This run uses the ASAP7 PDK with modified .lib files. The gates' delay, capacitance and power values were changed, so the results differ from those of the original ASAP7. The other PDK files (.lef, .gds, wire RC) are unchanged.

## config.mk

```make
export PLATFORM = asap7
export DESIGN_NAME = qspi_mem_arbiter
export DESIGN_NICKNAME = d
export VERILOG_FILES = /design/src/rtl/qspi_mem_arbiter.sv
export SDC_FILE = /design/constraint.sdc
export NUM_CORES = 1
export LEC_CHECK = 0
export BUFFER_PORTS_ARGS = -buffer_cell BUFx2_ASAP7_75t_R
export CAP_MARGIN = 20
export CELL_PAD_IN_SITES_DETAIL_PLACEMENT = 1
export CELL_PAD_IN_SITES_GLOBAL_PLACEMENT = 1
export CORE_ASPECT_RATIO = 0.8
export CORE_MARGIN = 1.5
export CORE_UTILIZATION = 38
export CORNER = TC
export CTS_CLUSTER_DIAMETER = 50
export DETAILED_ROUTE_END_ITERATION = 6
export GPL_ROUTABILITY_DRIVEN = 0
export PLACE_DENSITY = 0.9
export SLEW_MARGIN = 20
export SYNTH_ARGS = -nofsm -noshare
export SYNTH_HDL_FRONTEND = slang
export SYNTH_SLANG_ARGS = --single-unit
export TC_NLDM_LIB_FILES = /design/modified/asap7sc7p5t_AO_RVT_TT_nldm_211120.lib /design/modified/asap7sc7p5t_INVBUF_RVT_TT_nldm_220122.lib /design/modified/asap7sc7p5t_OA_RVT_TT_nldm_211120.lib /design/modified/asap7sc7p5t_SIMPLE_RVT_TT_nldm_211120.lib /design/modified/asap7sc7p5t_SEQ_RVT_TT_nldm_220123.lib
```

## constraint.sdc

```tcl
# times in ps, capacitances in fF
create_clock -name clk -period 240 [get_ports clk]
set_input_delay 36 -clock clk [delete_from_list [all_inputs] [get_ports clk]]
set_output_delay 36 -clock clk [all_outputs]
set_load 5 [all_outputs]
```

## src/rtl/qspi_mem_arbiter.sv

```systemverilog
// ---------------------------------------------------------------------------
// qspi_mem_arbiter
//
// Shares one QSPI memory controller between the CPU instruction-fetch port
// and the CPU data port. The controller drives flash, RAM A and RAM B, and
// the chip is picked from the transaction address. Streaming instruction
// fetches are stopped early when a data access is waiting. A limit on
// back-to-back data grants keeps a busy data port from starving fetches.
//
// Optional feature macro: QSPI_ARB_STATS_EN
//   When defined, the block adds three saturating 16-bit statistics
//   counters and their output ports.
//
// Ports:
//   clk, rst_n         clock, asynchronous active-low reset
//   i_req / i_addr     instruction stream request (level) and start address
//   i_word / i_rdata   forwarded instruction words
//   i_end              instruction transaction ended (complete or stopped)
//   d_req / d_write    data request (level) and direction
//   d_addr / d_wdata   data address and write data
//   d_len              bytes minus 1 (0, 1 or 3)
//   d_done / d_rdata   data completion pulse and registered read data
//   m_start .. m_sel   registered command to the QSPI controller
//   m_word / m_rdata   read words returned by the controller
//   m_done             controller finished, chip select released
//   stat_i_grants      instruction grant count (QSPI_ARB_STATS_EN only)
//   stat_d_grants      data grant count (QSPI_ARB_STATS_EN only)
//   stat_preempts      stops caused by a waiting data access (QSPI_ARB_STATS_EN only)
// ---------------------------------------------------------------------------
module qspi_mem_arbiter #(
    parameter int ADDR_W          = 25,
    parameter int DATA_W          = 32,
    parameter int DATA_BURST_MAX  = 4,
    parameter int MIN_INSTR_WORDS = 2
) (
    input  logic              clk,
    input  logic              rst_n,
    input  logic              i_req,
    input  logic [ADDR_W-1:0] i_addr,
    output logic              i_word,
    output logic [DATA_W-1:0] i_rdata,
    output logic              i_end,
    input  logic              d_req,
    input  logic              d_write,
    input  logic [ADDR_W-1:0] d_addr,
    input  logic [DATA_W-1:0] d_wdata,
    input  logic [1:0]        d_len,
    output logic              d_done,
    output logic [DATA_W-1:0] d_rdata,
    output logic              m_start,
    output logic [ADDR_W-1:0] m_addr,
    output logic              m_write,
    output logic [DATA_W-1:0] m_wdata,
    output logic [1:0]        m_len,
    output logic              m_stream,
    output logic              m_stop,
    output logic [1:0]        m_sel,
    input  logic              m_word,
    input  logic [DATA_W-1:0] m_rdata,
    input  logic              m_done
`ifdef QSPI_ARB_STATS_EN
    ,
    output logic [15:0]       stat_i_grants,
    output logic [15:0]       stat_d_grants,
    output logic [15:0]       stat_preempts
`endif
);

    localparam int RUN_W = $clog2(DATA_BURST_MAX + 1);
    localparam int CNT_W = $clog2(MIN_INSTR_WORDS + 1);
    localparam logic [RUN_W-1:0] RUN_MAX = RUN_W'(DATA_BURST_MAX);
    localparam logic [CNT_W-1:0] CNT_MAX = CNT_W'(MIN_INSTR_WORDS);

    typedef enum logic [1:0] {
        IDLE,
        I_ACTIVE,
        I_STOP,
        D_ACTIVE
    } state_t;

    state_t             state;
    logic [RUN_W-1:0]   data_run;
    logic [CNT_W-1:0]   word_cnt;

    logic in_instr;
    logic grant_d;
    logic grant_i;
    logic preempt_cond;
    logic stop_now;

    // Address bit 24 selects RAM space; inside it bit 23 picks RAM B over RAM A.
    function automatic logic [1:0] chip_sel(input logic [1:0] space_bits);
        if (!space_bits[1])
            return 2'd0;
        else if (space_bits[0])
            return 2'd2;
        else
            return 2'd1;
    endfunction

    // Arbitration and stop decisions. Data wins in IDLE unless it has already
    // taken DATA_BURST_MAX grants in a row while a fetch is waiting. A running
    // fetch is stopped once it has delivered its minimum words and data waits,
    // or when the fetch port drops its request (branch). m_done takes priority
    // so a finishing transaction is never given a redundant stop.
    always_comb begin
        in_instr     = (state == I_ACTIVE) || (state == I_STOP);
        grant_d      = (state == IDLE) && d_req && (!i_req || (data_run < RUN_MAX));
        grant_i      = (state == IDLE) && !grant_d && i_req;
        preempt_cond = (state == I_ACTIVE) && !m_done && d_req && (word_cnt >= CNT_MAX);
        stop_now     = (state == I_ACTIVE) && !m_done && (preempt_cond || !i_req);
    end

    // Words and completion are passed straight through so the requesters see
    // them in the same cycle as the controller produces them.
    assign i_word  = in_instr && m_word;
    assign i_rdata = in_instr ? m_rdata : '0;
    assign i_end   = in_instr && m_done;
    assign d_done  = (state == D_ACTIVE) && m_done;

    // Main sequencer. The command to the controller is latched at grant and
    // held until m_done; m_start lasts one cycle. The mandatory IDLE cycle
    // between transactions keeps m_start pulses from running back to back.
    always_ff @(posedge clk or negedge rst_n) begin
        if (!rst_n) begin
            state    <= IDLE;
            data_run <= '0;
            word_cnt <= '0;
            d_rdata  <= '0;
            m_start  <= 1'b0;
            m_addr   <= '0;
            m_write  <= 1'b0;
            m_wdata  <= '0;
            m_len    <= 2'd0;
            m_stream <= 1'b0;
            m_stop   <= 1'b0;
            m_sel    <= 2'd0;
        end else begin
            m_start <= 1'b0;
            case (state)
                IDLE: begin
                    if (grant_d) begin
                        state    <= D_ACTIVE;
                        m_start  <= 1'b1;
                        m_addr   <= d_addr;
                        m_write  <= d_write;
                        m_wdata  <= d_wdata;
                        m_len    <= d_len;
                        m_stream <= 1'b0;
                        m_sel    <= chip_sel(d_addr[24:23]);
                        if (data_run != RUN_MAX)
                            data_run <= data_run + 1'b1;
                    end else if (grant_i) begin
                        state    <= I_ACTIVE;
                        m_start  <= 1'b1;
                        m_addr   <= i_addr;
                        m_write  <= 1'b0;
                        m_wdata  <= '0;
                        m_len    <= 2'd3;
                        m_stream <= 1'b1;
                        m_sel    <= chip_sel(i_addr[24:23]);
                        data_run <= '0;
                        word_cnt <= '0;
                    end
                end
                I_ACTIVE: begin
                    if (m_done) begin
                        state    <= IDLE;
                        m_stop   <= 1'b0;
                        word_cnt <= '0;
                    end else begin
                        if (m_word && (word_cnt != CNT_MAX))
                            word_cnt <= word_cnt + 1'b1;
                        if (stop_now) begin
                            m_stop <= 1'b1;
                            state  <= I_STOP;
                        end
                    end
                end
                I_STOP: begin
                    if (m_done) begin
                        state    <= IDLE;
                        m_stop   <= 1'b0;
                        word_cnt <= '0;
                    end
                end
                D_ACTIVE: begin
                    if (m_word)
                        d_rdata <= m_rdata;
                    if (m_done)
                        state <= IDLE;
                end
                default: state <= IDLE;
            endcase
        end
    end

`ifdef QSPI_ARB_STATS_EN
    // Saturating statistics: grants of each kind, and stops forced by a
    // waiting data access (a branch-only stop is not counted).
    always_ff @(posedge clk or negedge rst_n) begin
        if (!rst_n) begin
            stat_i_grants <= '0;
            stat_d_grants <= '0;
            stat_preempts <= '0;
        end else begin
            if (grant_i && (stat_i_grants != 16'hFFFF))
                stat_i_grants <= stat_i_grants + 16'd1;
            if (grant_d && (stat_d_grants != 16'hFFFF))
                stat_d_grants <= stat_d_grants + 16'd1;
            if (preempt_cond && (stat_preempts != 16'hFFFF))
                stat_preempts <= stat_preempts + 16'd1;
        end
    end
`endif

endmodule
```

## asap7_excerpts/config.mk

```make
# From asap7/config.mk (excerpt)
# The design's config.mk overrides what is set with ?=.
export DONT_USE_CELLS          = *x1p*_ASAP7* *xp*_ASAP7*
export DONT_USE_CELLS          += SDF* ICG*
export IO_PLACER_H             ?= M4
export IO_PLACER_V             ?= M5
export PLACE_DENSITY ?= 0.60
export MIN_ROUTING_LAYER       ?= M2
export MIN_CLK_ROUTING_LAYER   ?= M4
export MAX_ROUTING_LAYER       ?= M7
```

## asap7_excerpts/tech.lef

```lef
# From asap7/lef/asap7_tech_1x_201209.lef (excerpt)
LAYER M1
  TYPE ROUTING ;
  DIRECTION VERTICAL ;
  PITCH 0.036 ;
  WIDTH 0.018 ;
END M1
LAYER M2
  TYPE ROUTING ;
  DIRECTION HORIZONTAL ;
  WIDTH 0.018 ;
  PITCH 0.045 0.036 ;
END M2
LAYER M3
  TYPE ROUTING ;
  DIRECTION VERTICAL ;
  PITCH 0.036 ;
  WIDTH 0.018 ;
END M3
LAYER M4
  TYPE ROUTING ;
  DIRECTION HORIZONTAL ;
  PITCH 0.048 ;
  WIDTH 0.024 ;
END M4
LAYER M5
  TYPE ROUTING ;
  DIRECTION VERTICAL ;
  PITCH 0.048 ;
  WIDTH 0.024 ;
END M5
LAYER M6
  TYPE ROUTING ;
  DIRECTION HORIZONTAL ;
  PITCH 0.064 ;
  WIDTH 0.032 ;
END M6
LAYER M7
  TYPE ROUTING ;
  DIRECTION VERTICAL ;
  PITCH 0.064 ;
  WIDTH 0.032 ;
  TYPE ROUTING ;
  DIRECTION VERTICAL ;
END M7
# From asap7/lef/asap7sc7p5t_28_R_1x_220121a.lef (excerpt)
SITE asap7sc7p5t
  CLASS CORE ;
  SIZE 0.054 BY 0.270 ;
END asap7sc7p5t
```

## asap7_excerpts/setRC.tcl

```tcl
# From asap7/setRC.tcl (excerpt)
# Resistance in kohm and capacitance in fF, per um of wire. Final timing uses extracted values instead.
set_layer_rc -layer M2 -resistance 4.62311E-02 -capacitance 1.84542E-01
set_layer_rc -layer M3 -resistance 3.63251E-02 -capacitance 1.53955E-01
set_layer_rc -layer M4 -resistance 2.03083E-02 -capacitance 1.89434E-01
set_layer_rc -layer M5 -resistance 1.93005E-02 -capacitance 1.71593E-01
set_layer_rc -layer M6 -resistance 1.18619E-02 -capacitance 1.76146E-01
set_layer_rc -layer M7 -resistance 1.25311E-02 -capacitance 1.47030E-01
set_wire_rc -signal -resistance 3.23151E-02 -capacitance 1.73323E-01
set_wire_rc -clock -resistance 5.13971E-02 -capacitance 1.44549E-01
```

## asap7_excerpts/modified/cells.lib

```liberty
/* Modified .lib (not the original ASAP7 values) */
/* Excerpt of the modified library that the flow read. Cells: for some kinds of gate, the type with
   the most total area after synthesis (run 1). It also covers part of the worst setup path after
   synthesis (run 1). Some of that path's arcs have their delay table, with only the index points
   near the path's slews and loads. Of an arc's conditions, only those that set its delay on the
   path are kept. Further tables are examples, with their first few index points only. Units and
   nominal conditions, the same in each file, are given once. Everything else is left out. */
/* /design/modified/asap7sc7p5t_AO_RVT_TT_nldm_211120.lib (modified) */
library (asap7sc7p5t_AO_RVT_TT_nldm_211120) {
  delay_model : table_lookup;
  capacitive_load_unit (1,ff);
  leakage_power_unit : "1pW";
  time_unit : "1ps";
  voltage_unit : "1V";
  input_threshold_pct_fall : 50;
  input_threshold_pct_rise : 50;
  nom_voltage : 0.7;
  output_threshold_pct_fall : 50;
  output_threshold_pct_rise : 50;
  slew_lower_threshold_pct_fall : 10;
  slew_lower_threshold_pct_rise : 10;
  slew_upper_threshold_pct_fall : 90;
  slew_upper_threshold_pct_rise : 90;
  lu_table_template (delay_template_7x7_x1) {
    variable_1 : input_net_transition;
    variable_2 : total_output_net_capacitance;
  }
  power_lut_template (power_template_7x7_x1) {
    variable_1 : input_transition_time;
    variable_2 : total_output_net_capacitance;
  }
  cell (AO21x1_ASAP7_75t_R) {
    area : 0.08748;
    leakage_power () {
      value : 105.56;
    }
    pin (Y) {
      direction : output;
      function : "(A1 * A2) + (B)";
      max_capacitance : 46.08;
      timing () {
        related_pin : "B";
        timing_sense : positive_unate;
        timing_type : combinational;
        when : "(!A1 * A2)";
        cell_rise (delay_template_7x7_x1) {
          index_1 ("5, 10, 20");
          index_2 ("0.72, 1.44");
          values ( \
            "8.11333, 9.9333", \
            "9.15361, 10.9771", \
            "10.905, 12.734" \
          );
        }
      }
      internal_power () {
        related_pin : "B";
        when : "(!A1 * !A2)";
        rise_power (power_template_7x7_x1) {
          index_1 ("5, 10, 20");
          index_2 ("0.72, 1.44");
          values ( \
            "0.0717611, 0.0746395", \
            "0.0688075, 0.0715233", \
            "0.0659136, 0.0682024" \
          );
        }
      }
    }
    pin (A1) {
      direction : input;
      capacitance : 0.400338;
    }
    pin (A2) {
      direction : input;
      capacitance : 0.410414;
    }
    pin (B) {
      direction : input;
      capacitance : 0.410931;
    }
  }
}
/* /design/modified/asap7sc7p5t_INVBUF_RVT_TT_nldm_220122.lib (modified) */
library (asap7sc7p5t_INVBUF_RVT_TT_nldm_211120) {
  lu_table_template (delay_template_7x7_x1) {
    variable_1 : input_net_transition;
    variable_2 : total_output_net_capacitance;
  }
  power_lut_template (power_template_7x7_x1) {
    variable_1 : input_transition_time;
    variable_2 : total_output_net_capacitance;
  }
  cell (BUFx2_ASAP7_75t_R) {
    area : 0.0729;
    leakage_power () {
      value : 96.8625;
    }
    pin (Y) {
      direction : output;
      function : "A";
      max_capacitance : 92.16;
      internal_power () {
        related_pin : "A";
        rise_power (power_template_7x7_x1) {
          index_1 ("5, 10, 20");
          index_2 ("1.44, 2.88, 5.76");
          values ( \
            "0.126869, 0.132936, 0.138415", \
            "0.124208, 0.129771, 0.135976", \
            "0.11867, 0.122221, 0.126205" \
          );
        }
      }
    }
    pin (A) {
      direction : input;
      capacitance : 0.550307;
    }
  }
  cell (BUFx6f_ASAP7_75t_R) {
    area : 0.1458;
    pin (Y) {
      direction : output;
      function : "A";
      max_capacitance : 184.32;
      timing () {
        related_pin : "A";
        timing_sense : positive_unate;
        timing_type : combinational;
        cell_rise (delay_template_7x7_x1) {
          index_1 ("5, 10, 20, 40");
          index_2 ("2.88, 5.76, 11.52");
          values ( \
            "14.2482, 16.5971, 20.722", \
            "15.9273, 18.2713, 22.4021", \
            "19.1337, 21.4682, 25.5819", \
            "23.969, 26.375, 30.5339" \
          );
        }
      }
    }
    pin (A) {
      direction : input;
      capacitance : 1.23896;
    }
  }
  cell (INVx1_ASAP7_75t_R) {
    area : 0.04374;
    leakage_power () {
      value : 61.3906;
    }
    pin (Y) {
      direction : output;
      function : "!A";
      max_capacitance : 46.08;
      timing () {
        related_pin : "A";
        timing_sense : negative_unate;
        timing_type : combinational;
        cell_rise (delay_template_7x7_x1) {
          index_1 ("5, 10, 20");
          index_2 ("0.72, 1.44, 2.88");
          values ( \
            "3.93708, 5.60951, 8.87803", \
            "4.95864, 6.62106, 9.86835", \
            "6.60812, 8.7031, 12.0638" \
          );
        }
      }
    }
    pin (A) {
      direction : input;
      capacitance : 0.551736;
    }
  }
}
/* /design/modified/asap7sc7p5t_OA_RVT_TT_nldm_211120.lib (modified) */
library (asap7sc7p5t_OA_RVT_TT_nldm_211120) {
  lu_table_template (delay_template_7x7_x1) {
    variable_1 : input_net_transition;
    variable_2 : total_output_net_capacitance;
  }
  cell (OA21x2_ASAP7_75t_R) {
    area : 0.10206;
    leakage_power () {
      value : 200.939;
    }
    pin (Y) {
      direction : output;
      function : "(A1 * B) + (A2 * B)";
      max_capacitance : 92.16;
      timing () {
        related_pin : "B";
        timing_sense : positive_unate;
        timing_type : combinational;
        when : "(A1 * !A2)";
        cell_rise (delay_template_7x7_x1) {
          index_1 ("20, 40");
          index_2 ("1.44, 2.88, 5.76");
          values ( \
            "17.915, 20.5208, 25.0516", \
            "20.7996, 23.437, 28.0075" \
          );
        }
      }
    }
    pin (A1) {
      direction : input;
      capacitance : 0.404919;
    }
    pin (A2) {
      direction : input;
      capacitance : 0.42697;
    }
    pin (B) {
      direction : input;
      capacitance : 0.418037;
    }
  }
}
/* /design/modified/asap7sc7p5t_SIMPLE_RVT_TT_nldm_211120.lib (modified) */
library (asap7sc7p5t_SIMPLE_RVT_TT_nldm_211120) {
  lu_table_template (delay_template_7x7_x1) {
    variable_1 : input_net_transition;
    variable_2 : total_output_net_capacitance;
  }
  cell (AND2x2_ASAP7_75t_R) {
    area : 0.08748;
    leakage_power () {
      value : 115.335;
    }
    pin (Y) {
      direction : output;
      function : "(A * B)";
      max_capacitance : 92.16;
    }
    pin (A) {
      direction : input;
      capacitance : 0.386661;
    }
    pin (B) {
      direction : input;
      capacitance : 0.421058;
    }
  }
  cell (AND3x1_ASAP7_75t_R) {
    area : 0.08748;
    pin (Y) {
      direction : output;
      function : "(A * B * C)";
      max_capacitance : 46.08;
      timing () {
        related_pin : "C";
        timing_sense : positive_unate;
        timing_type : combinational;
        cell_rise (delay_template_7x7_x1) {
          index_1 ("5, 10, 20");
          index_2 ("0.72, 1.44");
          values ( \
            "19.5733, 22.7223", \
            "20.3989, 23.5424", \
            "21.8701, 25.0054" \
          );
        }
      }
    }
    pin (A) {
      direction : input;
      capacitance : 0.471804;
    }
    pin (B) {
      direction : input;
      capacitance : 0.442412;
    }
    pin (C) {
      direction : input;
      capacitance : 0.441832;
    }
  }
  cell (NAND2x1_ASAP7_75t_R) {
    area : 0.08748;
    leakage_power () {
      value : 76.6378;
    }
    pin (Y) {
      direction : output;
      function : "(!A) + (!B)";
      max_capacitance : 46.08;
      timing () {
        related_pin : "A";
        timing_sense : negative_unate;
        timing_type : combinational;
        cell_rise (delay_template_7x7_x1) {
          index_1 ("5, 10");
          index_2 ("0.72, 1.44");
          values ( \
            "11.1035, 14.2752", \
            "12.939, 16.2148" \
          );
        }
      }
    }
    pin (A) {
      direction : input;
      capacitance : 0.683226;
    }
    pin (B) {
      direction : input;
      capacitance : 0.683328;
    }
  }
  cell (NOR2x1_ASAP7_75t_R) {
    area : 0.08748;
    leakage_power () {
      value : 99.296;
    }
    pin (Y) {
      direction : output;
      function : "(!A * !B)";
      max_capacitance : 46.08;
      timing () {
        related_pin : "A";
        timing_sense : negative_unate;
        timing_type : combinational;
        cell_rise (delay_template_7x7_x1) {
          index_1 ("5, 10");
          index_2 ("0.72, 1.44, 2.88");
          values ( \
            "8.64141, 11.2537, 16.3999", \
            "10.0414, 12.6743, 17.8473" \
          );
        }
      }
    }
    pin (A) {
      direction : input;
      capacitance : 0.791074;
    }
    pin (B) {
      direction : input;
      capacitance : 0.803572;
    }
  }
  cell (OR2x2_ASAP7_75t_R) {
    area : 0.08748;
    leakage_power () {
      value : 192.238;
    }
    pin (Y) {
      direction : output;
      function : "(A) + (B)";
      max_capacitance : 92.16;
      timing () {
        related_pin : "A";
        timing_sense : positive_unate;
        timing_type : combinational;
        cell_rise (delay_template_7x7_x1) {
          index_1 ("5, 10, 20");
          index_2 ("1.44, 2.88");
          values ( \
            "17.7556, 20.9932", \
            "19.4486, 22.7015", \
            "22.6801, 25.891" \
          );
        }
      }
    }
    pin (A) {
      direction : input;
      capacitance : 0.445911;
    }
    pin (B) {
      direction : input;
      capacitance : 0.458272;
    }
  }
  cell (TIEHIx1_ASAP7_75t_R) {
    area : 0.04374;
    leakage_power () {
      value : 1.08727;
    }
    pin (H) {
      direction : output;
      function : "1";
    }
  }
  cell (XOR2x2_ASAP7_75t_R) {
    area : 0.16038;
    leakage_power () {
      value : 184.257;
    }
    pin (Y) {
      direction : output;
      function : "(A * !B) + (!A * B)";
      max_capacitance : 92.16;
      timing () {
        related_pin : "A";
        timing_sense : positive_unate;
        timing_type : combinational;
        when : "!B";
        cell_rise (delay_template_7x7_x1) {
          index_1 ("5, 10, 20");
          index_2 ("1.44, 2.88, 5.76");
          values ( \
            "19.7097, 23.0524, 28.7812", \
            "20.7419, 24.0823, 29.811", \
            "22.6557, 25.9805, 31.6892" \
          );
        }
      }
    }
    pin (A) {
      direction : input;
      capacitance : 0.837962;
    }
    pin (B) {
      direction : input;
      capacitance : 0.884548;
    }
  }
}
/* /design/modified/asap7sc7p5t_SEQ_RVT_TT_nldm_220123.lib (modified) */
library (asap7sc7p5t_SEQ_RVT_TT_nldm_220123) {
  lu_table_template (delay_template_7x7) {
    variable_1 : input_net_transition;
    variable_2 : total_output_net_capacitance;
  }
  power_lut_template (passive_power_template_7x1) {
    variable_1 : input_transition_time;
  }
  cell (DFFASRHQNx1_ASAP7_75t_R) {
    area : 0.37908;
    leakage_power () {
      value : 259.7;
    }
    pin (QN) {
      direction : output;
      function : "IQN";
      max_capacitance : 46.08;
      timing () {
        related_pin : "CLK";
        timing_sense : non_unate;
        timing_type : rising_edge;
        cell_rise (delay_template_7x7) {
          index_1 ("5, 10");
          index_2 ("0.72, 1.44");
          values ( \
            "55.3889, 60.9904", \
            "57.2516, 62.8512" \
          );
        }
      }
    }
    pin (CLK) {
      direction : input;
      capacitance : 0.41198;
      internal_power () {
        when : "(!D * !RESETN * !SETN * !QN)";
        rise_power (passive_power_template_7x1) {
          index_1 ("5, 10, 20");
          values ( \
            "0.315077, 0.311647, 0.305889" \
          );
        }
      }
    }
    pin (D) {
      direction : input;
      capacitance : 0.499894;
    }
    pin (RESETN) {
      direction : input;
      capacitance : 0.658413;
    }
    pin (SETN) {
      direction : input;
      capacitance : 0.960711;
    }
    ff (IQN,IQNN) {
      clear : "!SETN";
      clocked_on : "CLK";
      next_state : "!D";
      preset : "!RESETN";
    }
  }
}
```

The following results are with the modified .lib, not the original.
# After elaboration in Yosys (flattened, before gate mapping)
# Index checks and enable logic that the tools add are counted.
[word_totals]
reg_bits = 104
latchBits = 0
ramBits = 0
romBits = 0
wordCells = 96
memories = 0
[op_classes]
n_addsub = 2
n_mul = 0
div = 0
order_cmp = 2
eq_ne = 13
n_shift = 0
muxes = 38
bitwise = 0
reduce_logical = 29
[op_table]
columns = ["cell", "n"]
rows = [
  ["2-to-1 mux 32 bit", 3],
  ["2-to-1 mux 25 bit", 2],
  ["2-to-1 mux 2 bit", 17],
  ["logical AND 1 bit", 12],
  ["case mux 2 bit (3 select lines)", 2],
  ["2-to-1 mux 1 bit", 10],
  ["2-to-1 mux 3 bit", 3],
  ["inequality test 3 bit, second input constant", 3],
  ["AND reduction 3 bit", 3],
  ["inequality test 2 bit, second input constant", 4],
  ["AND reduction 5 bit", 1],
  ["== test 2 bit, second input constant", 2],
  ["inequality test 2 x 1 -> 1 bit, second input constant", 2],
  ["AND reduction 2 bit", 2],
  ["nonzero test 2 bit", 2],
  ["adder 3 x 1 -> 3 bit, second input constant", 1],
  ["logical NOT 1 bit", 3],
  ["logical OR 1 bit", 3],
  ["less-than comparator 3 bit, second input constant", 1],
  ["inequality test 3 x 2 -> 1 bit, second input constant", 1],
  ["nonzero test 3 bit", 1],
  ["adder 2 x 1 -> 2 bit, second input constant", 1],
  ["== test 2 x 1 -> 1 bit, second input constant", 1],
  ["greater-or-equal comparator 2 bit, second input constant", 1],
  ["3 further kinds", 3],
]

# Logic depth before layout (Yosys ltp)
# Gate-level depths: netlist (run 1).
[logic_depth]
depth_word = 9
depth_mapped = 8

# Least setup slack after synthesis (run 1)
# Ideal clock, no wire load.
[synth_timing]
path_type = "reg2reg"
start = "register state[1]"
end = "register data_run[1]"
setup_ps = 19.6
arrival_ps = 191.7
t_required_ps = 220.4
path_slack_ps = 28.7
stages_incl_launch_ff = 8
n_path_buf = 3
period_less_slack_ps = 211.3
path_cell_list = "DFFASRHQNx1 > BUFx6f > AND3x1 > OA21x2 > BUFx6f > AND3x1 > AO21x1 > BUFx6f"
[synth_via]
elab_chain_len = 8
[synth_rtl]
columns = ["item", "line", "source"]
rows = [
  ["start, declared", "81", "state_t state;"],
  ["start signal, assigned", "126", "state <= IDLE;"],
  ["start signal, assigned", "143", "state <= D_ACTIVE;"],
  ["start signal, assigned", "154", "state <= I_ACTIVE;"],
  ["logical NOT 2 bit *", "108, 109, 140", ""],
  ["logical AND 1 bit (2 in a row)", "108", "grant_d = (state == IDLE) && d_req && (!i_req || (data_run < RUN_MAX));"],
  ["logical NOT 1 bit", "109", "grant_i = (state == IDLE) && !grant_d && i_req;"],
  ["logical AND 1 bit (2 in a row)", "109", ""],
  ["nonzero test 2 bit (no source line)", "--", ""],
  ["AND reduction 3 bit (no source line)", "--", ""],
  ["end signal, assigned", "152", "data_run <= data_run + 1'b1;"],
  ["end, declared", "82", "logic [RUN_W-1:0] data_run;"],
]
# Mark *: on every way between the ends. The rest lies on a longest branch, timed or not.
# A chain may end at the register's enable or synchronous reset.

# Final worst setup path (run 1)
[layout_timing]
start = "register state[0]"
end = "output i_rdata[9]"
[layout_via]
elab_chain_len = 3
[layout_rtl]
columns = ["item", "line", "source"]
rows = [
  ["== test 2 x 1 -> 1 bit / == test 2 bit (equally long branches)", "107", "in_instr = (state == I_ACTIVE) || (state == I_STOP);"],
  ["logical OR 1 bit *", "107", ""],
  ["2-to-1 mux 32 bit *", "117", "assign i_rdata = in_instr ? m_rdata : '0;"],
  ["end, declared", "41", "output logic [DATA_W-1:0] i_rdata,"],
]
# Marks and branches as above.

# The excerpt's cells in the synthesized netlist (run 1)
[synth_cells_by_type]
columns = ["cell_type", "n", "total_area_um2"]
rows = [
  ["DFFASRHQNx1", 104, 39.424],
  ["BUFx2", 81, 5.905],
  ["AO21x1", 66, 5.774],
  ["INVx1", 110, 4.811],
  ["AND2x2", 36, 3.149],
  ["NOR2x1", 34, 2.974],
  ["BUFx6f", 5, 0.729],
  ["OA21x2", 5, 0.510],
  ["NAND2x1", 5, 0.437],
  ["AND3x1", 3, 0.262],
  ["OR2x2", 3, 0.262],
  ["XOR2x2", 1, 0.160],
  ["TIEHIx1", 1, 0.044],
  ["other types (14)", 119, 13.661],
  ["all cells", 573, 78.105],
]

# Worst setup path after synthesis (run 1), arc by arc
# Ideal clock, no wire load.
[synth_launch]
path_type = "reg2reg"
launch_clock_arrival_ps = 0.0
[synth_arcs]
columns = ["cell_type", "pins", "edge_in_out", "in_slew_ps", "load_fF", "cell_delay_ps"]
rows = [
  ["DFFASRHQNx1", "CLK -> QN", "rise -> rise", 0.0, 1.24, 57.6],
  ["BUFx6f", "A -> Y", "rise -> rise", 26.2, 6.09, 23.2],
  ["AND3x1", "B -> Y", "rise -> rise", 13.2, 2.08, 26.4],
  ["OA21x2", "B -> Y", "rise -> rise", 20.3, 4.47, 23.1],
  ["BUFx6f", "A -> Y", "rise -> rise", 18.2, 3.04, 18.7],
  ["AND3x1", "C -> Y", "rise -> rise", 8.8, 0.41, 18.8],
  ["AO21x1", "B -> Y", "rise -> rise", 8.8, 1.24, 10.2],
  ["BUFx6f", "A -> Y", "rise -> rise", 9.0, 0.50, 13.7],
]
[synth_path_end]
arrival_ps = 191.7
t_required_ps = 220.4
path_slack_ps = 28.7

The following results are with the modified .lib, not the original.
==> results of run 1 <==
## cell type report
class,instances,area [um2],area share
well taps,94,2.74,0.0224
multi-input cells,238,26.1,0.213
flip-flops and latches,104,39.4,0.322
tie cells,104,4.55,0.0371
inverters,110,4.87,0.0397
clock inverters,4,0.379,0.00309
clock buffers,11,1.06,0.00869
repair buffers,517,43.4,0.354
## report_power, final
part	internal, mW	leakage (nW)	total [mW]	switching, mW
Sequential	0.973	15.7	1.08	0.106
Combinational	0.883	59.7	2.17	1.29
Clock	0.0627	1.41	0.223	0.160
## critical path, stage by stage, from the launching register on
cell	delay [ps]
DFFASRHQNx1_ASAP7_75t_R	71
BUFx3_ASAP7_75t_R	30
XOR2x1_ASAP7_75t_R	33
AND2x2_ASAP7_75t_R	27
BUFx6f_ASAP7_75t_R	19
## state kept, by name, summed over array words and instances (netlist names), 2 cells and up
name and flops:
d_rdata 32, data_run 3, m_addr 25, m_len 2
m_sel 2, m_wdata 32, state 2, word_cnt 2
## layer usage
| metal | routed length (um) | vias up |
|---|---|---|
| M6 | 0 | 0 |
| M1 | - | 2652 |
| M2 | 1010 | 4153 |
| M3 | 1550 | 677 |
| M5 | 160 | 0 |
| M4 | 393 | 146 |
| M7 | 0 | - |
## kinds of logic (layout without fill, tap and decap cells)
| kind of cell | Yosys count | count (layout) | synth area share |
|---|---|---|---|
| compound gates | 144 | 146 | 0.198 |
| simple gates | 85 | 86 | 0.0965 |
| buf+inv | 238 | 642 | 0.198 |
| flops | 104 | 104 | 0.505 |
| xor+xnor | 1 | 6 | 0.00205 |
| other cells | 1 | 104 | 0.000560 |
## timing repair
action,in CTS,in global routing
hold buffers,188,33
resized for setup,132,85
endpoints found under the setup margin,35,120
setup buffers,6,11
pin swaps,37,50
cloned,5,17
hold endpoints to repair,118,28
## synth_stat cells, drive strengths merged
cell,n,area share
OR2,3,0.0034
XOR2,1,0.0021
OA22,3,0.0056
INV,110,0.062
AOI21,1,0.0015
AO221,1,0.0019
OAI21,4,0.0060
BUF,128,0.14
OR4,2,0.0026
AND2,37,0.042
AO32,26,0.039
NOR2,34,0.038
AND4,1,0.0013
DFFASRHQN,104,0.50
OA211,3,0.0045
AO22,34,0.057
OA21,5,0.0065
TIEHI,1,0.00056
AND3,3,0.0034
NAND2,5,0.0056
AOI22,1,0.0019
AO21,66,0.074
## stage by stage
stage,std cells,TNS (ps),worst slack [ps],hold slack [ps]
6_report,1182,-2649,-44.5,3.47
5_1_grt,1182,-3347,-55.5,-1.37
4_1_cts,1122,-1550,-43.0,-16.0
3_5_place_dp,908,0,12.9,40.0
3_3_place_gp,908,0,19.5,39.9
2_1_floorplan,676,0,28.7,13.1
## cell usage in the layout, fill, tap and decap left out, types with 2 or more instances in the layout
cell type	synthesis	routed
BUFx2_ASAP7_75t_R	81	442
INVx1_ASAP7_75t_R	110	109
DFFASRHQNx1_ASAP7_75t_R	104	104
TIEHIx1_ASAP7_75t_R	1	104
AO21x1_ASAP7_75t_R	66	65
BUFx6f_ASAP7_75t_R	5	55
AO22x2_ASAP7_75t_R	0	32
NOR2x1_ASAP7_75t_R	34	32
AO32x1_ASAP7_75t_R	26	26
AND2x2_ASAP7_75t_R	36	25
BUFx3_ASAP7_75t_R	39	13
AND2x4_ASAP7_75t_R	1	12
BUFx4_ASAP7_75t_R	0	10
BUFx12f_ASAP7_75t_R	2	8
OA21x2_ASAP7_75t_R	5	6
NAND2x2_ASAP7_75t_R	0	4
OAI21x1_ASAP7_75t_R	4	4
XOR2x1_ASAP7_75t_R	0	4
OA211x2_ASAP7_75t_R	3	3
OA22x2_ASAP7_75t_R	3	3
OR2x2_ASAP7_75t_R	3	3
INVx4_ASAP7_75t_R	0	3
XOR2x2_ASAP7_75t_R	1	2
AO21x2_ASAP7_75t_R	0	2
NOR2x2_ASAP7_75t_R	0	2
AND3x4_ASAP7_75t_R	0	2
AO22x1_ASAP7_75t_R	34	2
OR4x1_ASAP7_75t_R	2	2
## worst min-delay path by stage
stage | endpoint | slack, ps | from
floorplan | d_rdata[0] | 13 | rst_n
global placement | m_wdata[25] | 40 | rst_n
detailed placement | m_wdata[25] | 40 | rst_n
CTS | m_addr[15] | -16 | i_addr[15]
global route | m_addr[10] | -1 | i_addr[10]
finish | m_addr[14] | 3 | i_addr[14]
==> impl_metrics.sql, run 1 <==
INSERT INTO impl_metrics (metric_group, metric, value, unit) VALUES
('sta', 'worst_slack', '-44.5', 'ps'),
('worst_setup_path', 'critical_path_arrival', '248', 'ps'),
('global_route', 'grt_use_m2', '0.212', ''),
('clock_network', 'total_clock_sinks', '104', ''),
('sta', 'finalCritPeriodShare', '1.19', ''),
('synth', 'synth.avg_cell_area', '0.136', 'um2'),
('global_route', 'grt_busiest_layer', 'M3', ''),
('worst_setup_path', 'reg2reg_slack', '-31', 'ps'),
('routing', 'routedWlPerCell', '2.64', 'um'),
('sta', 'hold_viol_final', '0', ''),
('global_route', 'globalRouteTotalUtil', '0.110', ''),
('run_status', 'outcome', 'complete, but fails checks', ''),
('clock_network', 'cts-root-buf', 'BUFx4_ASAP7_75t_R', ''),
('routing', 'vias_per_cell', '6.45', ''),
('finish', 'fillers', '1610', ''),
('sta', 'max_freq', '3520', 'MHz'),
('worst_setup_path', 'r2r_end', 'm_addr[20]', ''),
('floorplanning', 'floorplan.core_area', '203', 'um2'),
('worst_setup_path', 'timing.rr.start', 'state[0]', ''),
('routing', 'route.vias.total', '7628', ''),
('synth', 'post_synth_inst_count', '573', ''),
('power', 'totalPowerFinal', '3.47', 'mW'),
('power', 'max-vdd-ir-drop', '0.0110', 'V'),
('clock_network', 'tritoncts.num_buffers', '9', ''),
('synth', 'post_synth_instance_area', '78.1', 'um2'),
('floorplanning', 'dieHeight', '15.8', 'um'),
('worst_setup_path', 'last_element_of_the_critical_path', 'i_rdata[9]', ''),
('sta', 'timing.final.setup_violations', '103', ''),
('sta', 'clock_skew', '4.83', 'ps'),
('global_route', 'grt_start_max_net_pins', '65', ''),
('finish', 'design_area', '123', 'um2'),
('sta', 'timing_worst_slew_pin_value', '85.2', 'ps'),
('global_route', 'grt_overflow_total', '0', ''),
('clock_network', 'htree_num_levels', '3', ''),
('routing', 'drt_wl_total', '3120', 'um'),
('finish', 'nNetsFinal', '1207', ''),
('sta', 'rsz0062_at_grt', 'true', ''),
('sta', 'slew_limit_headroom', '0.734', ''),
('finish', 'fin_util', '0.604', ''),
('clock_network', 'clk-insertion-delay-late', '64', 'ps'),
('synth', 'synth.distinct_cells', '27', ''),
('floorplanning', 'initial_core_util', '0.385', ''),
('floorplanning', 'top_level_port_count', '255', ''),
('sta', 'layout_min_cycle_time', '284', 'ps'),
('synth', 'yosysWarningCount', '1', ''),
('routing', 'drc_errors', '0', ''),
('job', 'cap_viol_max_count', '0', ''),
('clock_network', 'worst_setup_hold_path_clk_slew', '30', 'ps'),
('finish', 'insertedDiodeCount', '0', ''),
('routing', 'final_antenna_net_count', '0', ''),
('sta', 'finalMaxSlewViolations', '0', ''),
('floorplanning', 'floorplan.die.width', '19.0', 'um'),
('place', 'numPortBuffers', '254', ''),
('floorplanning', 'die-area', '301', 'um2'),
('global_route', 'first_pass_grt_wire_length', '4110', 'um'),
('global_route', 'grt_pass1_vias', '7088', ''),
('power', 'power_density', '28300', 'mW/mm2'),
('min_path', 'worst_hold_path_type', 'in2reg', ''),
('min_path', 'cell_depth_of_the_worst_min_delay_path', '4', ''),
('run_status', 'failing_checks', 'setup timing', ''),
('worst_setup_path', 'setup.worst_path.class', 'reg2out', ''),
('floorplanning', 'core.rowCount', '47', ''),
('clock_network', 'maximum_buffer_depth_of_the_clock_tree', '2', ''),
('place', 'detailed_place_hpwl', '1590', 'um'),
('global_route', 'grt_use_m3', '0.231', ''),
('synth', 'synth_seq_area_share', '0.505', ''),
('worst_setup_path', 'cp-start-kind', 'flop', ''),
('worst_setup_path', 'cp_max_fo', '8', ''),
('synth', 'synth.ff_latch_count', '104', ''),
('power', 'leakage', '76.8', 'nW'),
('worst_setup_path', 'crit_path_start', 'state[0]', ''),
('worst_setup_path', 'timing.critical_path.to_type', 'primary output', ''),
('finish', 'area_delta_synth_final', '56.9', '%'),
('routing', 'detailedRoute.firstIterationViolations', '111', ''),
('finish', 'final_layout_size_suffix_gt1_frac', '0.579', ''),
('worst_setup_path', 'worst_ep_required_time', '204', 'ps'),
('place', 'cell_area_after_placement', '94.6', 'um2'),
('worst_setup_path', 'worstRegToRegCells', '9', ''),
('global_route', 'global_route.usage.m4', '0.0580', ''),
('clock_network', 'clock_tree_from_tritoncts', 'done', ''),
('routing', 'drt_pre_antenna_iters', '3', '');
Power figures use the tool's default switching activity.
==> run 2: changes to the inputs <==
Settings changed: CORE_UTILIZATION 38 to 41, PLACE_DENSITY 0.9 to 0.95.
Clock period 240 ps to 370 ps, I/O delays scaled along.
The following results are with the modified .lib, not the original.
==> run 2 against run 1 <==
  * The run now ends clean
  * Combinational power shrank 51%
  * Cell area shrank 16%
  * Final cell count shrank 15%
  * Core utilization shrank 5.6 points
  * Critical path depth shrank 1
  * Clock-buffer cell count grew 1
  * Non-clock buffer count shrank 172
  * Total power shrank 44%
==> impl_metrics.sql, run 2 (synthesized netlist as in run 1, its figures left out) <==
INSERT INTO impl_metrics (metric_group, metric, value, unit) VALUES
('routing', 'drt_wl_total', '2260', 'um'),
('sta', 'hold-worst-slack', '4.21', 'ps'),
('power', 'power.switching_fraction', '0.452', ''),
('sta', 'timing_worst_slew_pin_value', '172', 'ps'),
('min_path', 'worst_hold_path_type', 'in2reg', ''),
('floorplanning', 'die-area', '283', 'um2'),
('floorplanning', 'floorplan.core_area', '187', 'um2'),
('sta', 'max_freq', '2810', 'MHz'),
('worst_setup_path', 'timing.rr.start', 'state[0]', ''),
('worst_setup_path', 'reg2reg_slack', '102', 'ps'),
('place', 'numPortBuffers', '254', ''),
('sta', 'slew_limit_headroom', '0.462', ''),
('power', 'pwr-share-comb', '0.549', ''),
('power', 'clock_power_share', '0.092', ''),
('global_route', 'grt_overflow_total', '0', ''),
('sta', 'timing.final.setup_violations', '0', ''),
('power', 'totalPowerFinal', '1.95', 'mW'),
('global_route', 'grt_pass1_vias', '6014', ''),
('power', 'power_density', '19000', 'mW/mm2'),
('floorplanning', 'dieHeight', '15.3', 'um'),
('finish', 'nNetsFinal', '1027', ''),
('sta', 'clock_skew', '3.95', 'ps'),
('floorplanning', 'top_level_port_count', '255', ''),
('clock_network', 'maximum_buffer_depth_of_the_clock_tree', '2', ''),
('clock_network', 'clock_tree_from_tritoncts', 'done', ''),
('power', 'internal-power', '1.07', 'mW'),
('finish', 'largest_registers', 'd_rdata: 32 flops, m_wdata: 32 flops, m_addr: 25 flops', ''),
('min_path', 'min_to', 'm_addr[14]', ''),
('floorplanning', 'initial_core_util', '0.418', ''),
('routing', 'drc_errors', '0', ''),
('finish', 'layout_common_cells', 'BUFx2_ASAP7_75t_R (339), INVx1_ASAP7_75t_R (110), DFFASRHQNx1_ASAP7_75t_R (104), TIEHIx1_ASAP7_75t_R (104), AO21x1_ASAP7_75t_R (66)', ''),
('global_route', 'grt_start_max_net_pins', '67', ''),
('worst_setup_path', 'timing.critical_path.to_type', 'primary output', ''),
('routing', 'final_antenna_net_count', '0', ''),
('place', 'detailed_place_hpwl', '1570', 'um'),
('clock_network', 'htree_num_levels', '3', ''),
('sta', 'rsz0062_at_grt', 'false', ''),
('power', 'leakage', '56.1', 'nW'),
('clock_network', 'worst_setup_hold_path_clk_slew', '29', 'ps'),
('min_path', 'cell_depth_of_the_worst_min_delay_path', '3', ''),
('global_route', 'grt_use_m3', '0.183', ''),
('sta', 'hold_viol_final', '0', ''),
('worst_setup_path', 'cp-start-kind', 'flop', ''),
('power', 'sequentialPowerShare', '0.359', ''),
('clock_network', 'cts-root-buf', 'BUFx4_ASAP7_75t_R', ''),
('finish', 'area_delta_synth_final', '31.3', '%'),
('floorplanning', 'core.rowCount', '45', ''),
('sta', 'finalMaxSlewViolations', '0', ''),
('routing', 'vias_per_cell', '6.21', ''),
('worst_setup_path', 'critical_path_arrival', '300', 'ps'),
('global_route', 'grt_use_m2', '0.186', ''),
('clock_network', 'total_clock_sinks', '104', ''),
('worst_setup_path', 'setup.worst_path.class', 'reg2out', ''),
('global_route', 'globalRouteTotalUtil', '0.0927', ''),
('run_status', 'outcome', 'completed', ''),
('routing', 'detailedRoute.firstIterationViolations', '129', ''),
('clock_network', 'tritoncts.num_buffers', '9', ''),
('finish', 'fillers', '1416', ''),
('worst_setup_path', 'r2r_end', 'm_wdata[31]', ''),
('finish', 'insertedDiodeCount', '0', ''),
('sta', 'finalCritPeriodShare', '0.961', ''),
('worst_setup_path', 'cp_max_fo', '34', ''),
('floorplanning', 'floorplan.die.width', '18.4', 'um'),
('routing', 'route.vias.total', '6199', ''),
('worst_setup_path', 'crit_path_start', 'state[0]', ''),
('worst_setup_path', 'worstRegToRegCells', '4', ''),
('power', 'total_switching_power', '883', 'uW'),
('global_route', 'global_route.usage.m4', '0.0580', ''),
('routing', 'routedWlPerCell', '2.26', 'um'),
('clock_network', 'clk-insertion-delay-late', '64', 'ps'),
('finish', 'final_layout_size_suffix_gt1_frac', '0.454', ''),
('global_route', 'first_pass_grt_wire_length', '3300', 'um'),
('finish', 'mostFrequentLayoutCell', 'BUFx2_ASAP7_75t_R', ''),
('min_path', 'holdCritStartpoint', 'd_addr[14]', ''),
('global_route', 'grt_busiest_layer', 'M2', ''),
('power', 'max-vdd-ir-drop', '0.00661', 'V'),
('sta', 'layout_min_cycle_time', '356', 'ps'),
('worst_setup_path', 'worst_ep_required_time', '315', 'ps'),
('sta', 'setup_tns', '0', 'ps'),
('job', 'cap_viol_max_count', '0', ''),
('routing', 'drt_pre_antenna_iters', '4', '');
-- run 2: worst max-delay path by stage --
stage / end / slack [ps]
2_1_floorplan: i_rdata[10] / 141
3_3_place_gp: i_rdata[15] / 94
3_5_place_dp: i_rdata[15] / 87
4_1_cts: i_rdata[15] / 10
5_1_grt: i_rdata[5] / 1
6_report: i_rdata[5] / 14
-- run 2: cell type report --
type,instances,area (um2),share of cell area
Clock inverter,4,0.889,0.00867
Tie cell,104,4.55,0.0444
Inverter,110,4.81,0.0469
Timing Repair Buffer,345,25.4,0.248
Sequential cell,104,39.4,0.385
Multi-Input combinational cell,230,23.1,0.226
Clock buffer,12,1.68,0.0164
Tap cell,90,2.62,0.0256
-- run 2: power groups by stage --
stage / clock network (mW) / registers (mW) / logic, mW
after floorplan: 0 / 0.699 / 0.969
after global placement: 0 / 0.710 / 1.03
after detailed placement: 0 / 0.716 / 1.04
after CTS: 0.184 / 0.704 / 1.06
after global routing: 0.193 / 0.710 / 1.12
final: 0.179 / 0.702 / 1.07
-- run 2: routing by layer --
metal,part of all wire,wire length [um]
M2,0.33,746
M3,0.47,1060
M4,0.15,345
M5,0.050,113
M6,0,0
M7,0,0
-- run 2: critical path: stages, from the launching register on --
cell and delay, ps:
DFFASRHQNx1_ASAP7_75t_R 97, XOR2x2_ASAP7_75t_R 69, AND2x2_ASAP7_75t_R 30, BUFx2_ASAP7_75t_R 26
-- run 2: stage by stage --
step | setup WS, ps | instance area [um2] | utilization | cells
finish | 14.5 | 103 | 0.548 | 999
detailed placement | 86.9 | 93.3 | 0.499 | 894
CTS | 10.2 | 101 | 0.539 | 979
floorplan | 141 | 82.6 | - | 676
global route | 1.07 | 103 | 0.548 | 999
global placement | 94.4 | 93.3 | 0.499 | 894
-- run 2: timing repair --
| item | CTS | global route |
|---|---|---|
| hold endpoints to repair | 69 | 17 |
| hold buffers | 69 | 17 |
| setup buffers | 0 | 2 |
| endpoints found under the setup margin | 0 | 23 |
| gates resized for setup | 0 | 0 |
==> run 3: changes to the inputs <==
Settings changed: CORE_MARGIN 1.5 to unset, RECOVER_POWER set to 100.
The following results are with the modified .lib, not the original.
==> run 3 against run 2 <==
  * Sequential share of layout area is 0.21 points lower
  * Die area fell by 12%
  * Worst hold slack improved by 0.37 ps
  * Worst setup slack improved by 9.2 ps
  * Critical path depth unchanged
  * Sequential power is essentially flat
  * Clock power about the same
  * Wire length is 2.6% lower
  * Critical endpoint is now i_rdata[15]
==> impl_metrics.sql, run 3 (synthesized netlist as in run 1, its figures left out) <==
INSERT INTO impl_metrics (metric_group, metric, value, unit) VALUES
('sta', 'hold_viol_final', '0', ''),
('global_route', 'globalRouteTotalUtil', '0.0993', ''),
('finish', 'insertedDiodeCount', '0', ''),
('sta', 'rsz0062_at_grt', 'false', ''),
('global_route', 'grt_start_max_net_pins', '67', ''),
('finish', 'fillers', '1387', ''),
('power', 'leakage', '56.2', 'nW'),
('worst_setup_path', 'reg2reg_slack', '67', 'ps'),
('power', 'power_density', '19000', 'mW/mm2'),
('routing', 'drc_errors', '0', ''),
('routing', 'routedWlPerCell', '2.19', 'um'),
('worst_setup_path', 'setup.worst_path.class', 'reg2out', ''),
('power', 'totalPowerFinal', '1.96', 'mW'),
('sta', 'max_freq', '2890', 'MHz'),
('sta', 'finalMaxSlewViolations', '0', ''),
('clock_network', 'maximum_buffer_depth_of_the_clock_tree', '2', ''),
('routing', 'detailedRoute.firstIterationViolations', '125', ''),
('finish', 'nNetsFinal', '1036', ''),
('sta', 'timing.final.setup_violations', '0', ''),
('worst_setup_path', 'timing.critical_path.to_type', 'primary output', ''),
('worst_setup_path', 'cp-start-kind', 'flop', ''),
('place', 'numPortBuffers', '254', ''),
('routing', 'drt_wl_total', '2200', 'um'),
('clock_network', 'tritoncts.num_buffers', '9', ''),
('finish', 'largest_registers', 'd_rdata: 32 flops, m_wdata: 32 flops, m_addr: 25 flops', ''),
('sta', 'setup_tns', '0', 'ps'),
('sta', 'slew_limit_headroom', '0.335', ''),
('clock_network', 'cts-root-buf', 'BUFx4_ASAP7_75t_R', ''),
('routing', 'final_antenna_net_count', '0', ''),
('clock_network', 'htree_num_levels', '3', ''),
('power', 'max-vdd-ir-drop', '0.00601', 'V'),
('routing', 'drt_pre_antenna_iters', '4', ''),
('finish', 'mostFrequentLayoutCell', 'BUFx2_ASAP7_75t_R', ''),
('worst_setup_path', 'cp_max_fo', '34', ''),
('floorplanning', 'dieHeight', '14.3', 'um'),
('finish', 'regArea', '39.4', 'um2'),
('floorplanning', 'floorplan.die.width', '17.4', 'um'),
('job', 'cap_viol_max_count', '0', ''),
('floorplanning', 'floorplan.core_area', '187', 'um2'),
('sta', 'clock_skew', '4.63', 'ps'),
('routing', 'route.vias.total', '6386', ''),
('min_path', 'worst_hold_path_type', 'in2reg', ''),
('global_route', 'grt_pass1_vias', '6148', ''),
('worst_setup_path', 'critical_path_arrival', '291', 'ps'),
('routing', 'dr_wl_m4', '299', 'um'),
('clock_network', 'clk-insertion-delay-late', '66', 'ps'),
('routing', 'wirelength_m2', '735', 'um'),
('sta', 'layout_min_cycle_time', '346', 'ps'),
('finish', 'final_layout_size_suffix_gt1_frac', '0.460', ''),
('floorplanning', 'top_level_port_count', '255', ''),
('sta', 'finalCritPeriodShare', '0.936', ''),
('routing', 'wl_m3', '1070', 'um'),
('clock_network', 'total_clock_sinks', '104', ''),
('global_route', 'grt_overflow_total', '0', ''),
('clock_network', 'clock_tree_from_tritoncts', 'done', ''),
('finish', 'layout_common_cells', 'BUFx2_ASAP7_75t_R (351), INVx1_ASAP7_75t_R (110), DFFASRHQNx1_ASAP7_75t_R (104), TIEHIx1_ASAP7_75t_R (104), AO21x1_ASAP7_75t_R (66)', ''),
('finish', 'area_delta_synth_final', '32.0', '%'),
('place', 'detailed_place_hpwl', '1460', 'um'),
('floorplanning', 'core.rowCount', '45', ''),
('finish', 'multi_input_area', '23.1', 'um2'),
('run_status', 'outcome', 'completed', ''),
('worst_setup_path', 'worst_ep_required_time', '315', 'ps'),
('clock_network', 'worst_setup_hold_path_clk_slew', '29', 'ps'),
('sta', 'timing_worst_slew_pin_value', '213', 'ps'),
('floorplanning', 'initial_core_util', '0.418', ''),
('finish', 'fin_util', '0.551', ''),
('global_route', 'first_pass_grt_wire_length', '3170', 'um'),
('floorplanning', 'die-area', '250', 'um2'),
('routing', 'vias_per_cell', '6.34', '');
-- run 3: metrics by stage --
stage	std cells	cell area, um2	hold slack, ps	setup slack, ps
finish	1008	103	4.58	23.7
global route	1008	103	0.374	7.04
CTS	978	101	0.220	8.86
detailed placement	893	93.3	56.9	85.8
global placement	893	93.3	56.4	94.4
floorplan	676	82.6	32.6	141
-- run 3: worst paths after layout --
path                          endpoint  cells past startpoint        start
hold reg to reg            word_cnt[1]                      1  word_cnt[1]
min in group asynchronous  m_wdata[12]                      1        rst_n
setup / recovery           i_rdata[15]                      3     state[1]
setup reg to reg              m_sel[1]                      5     state[1]
hold / removal               m_addr[5]                      3    d_addr[5]
max in group asynchronous   m_addr[17]                      2        rst_n
-- run 3: worst max-delay path: stages, from the launching register on --
cell                     delay [ps]
DFFASRHQNx1_ASAP7_75t_R          88
XOR2x2_ASAP7_75t_R               70
AND2x2_ASAP7_75t_R               30
BUFx2_ASAP7_75t_R                27
-- run 3: final cells by class --
cell class	count	share of cell area
sequential	104	0.382
multi-input combinational	230	0.224
inverter	110	0.0467
clock inverter	4	0.0103
tie	104	0.0441
timing repair buffer	354	0.251
clock buffer	12	0.0163
tap	90	0.0255
-- run 3: timing repair --
action	CTS	global route
endpoints found under the hold margin	69	15
hold buffers	69	21
setup endpoints to repair	0	34
setup buffers	0	8
gates resized for setup	0	0
-- run 3: power breakdown --
group          leakage, nW  switching, mW  total, mW  internal [mW]
sequential            15.7         0.0700      0.701          0.631
clock                 2.23          0.113      0.182         0.0695
combinational         38.3          0.705       1.08          0.373
total                 56.2          0.888       1.96           1.07
-- run 3: layer usage --
metal / vias up / track usage / part of all wire
M7: - / 0 / 0
M6: 0 / 0 / 0
M5: 0 / 0.0295 / 0.044
M4: 124 / 0.0598 / 0.14
M3: 536 / 0.196 / 0.49
M2: 3419 / 0.203 / 0.33
M1: 2307 / - / -
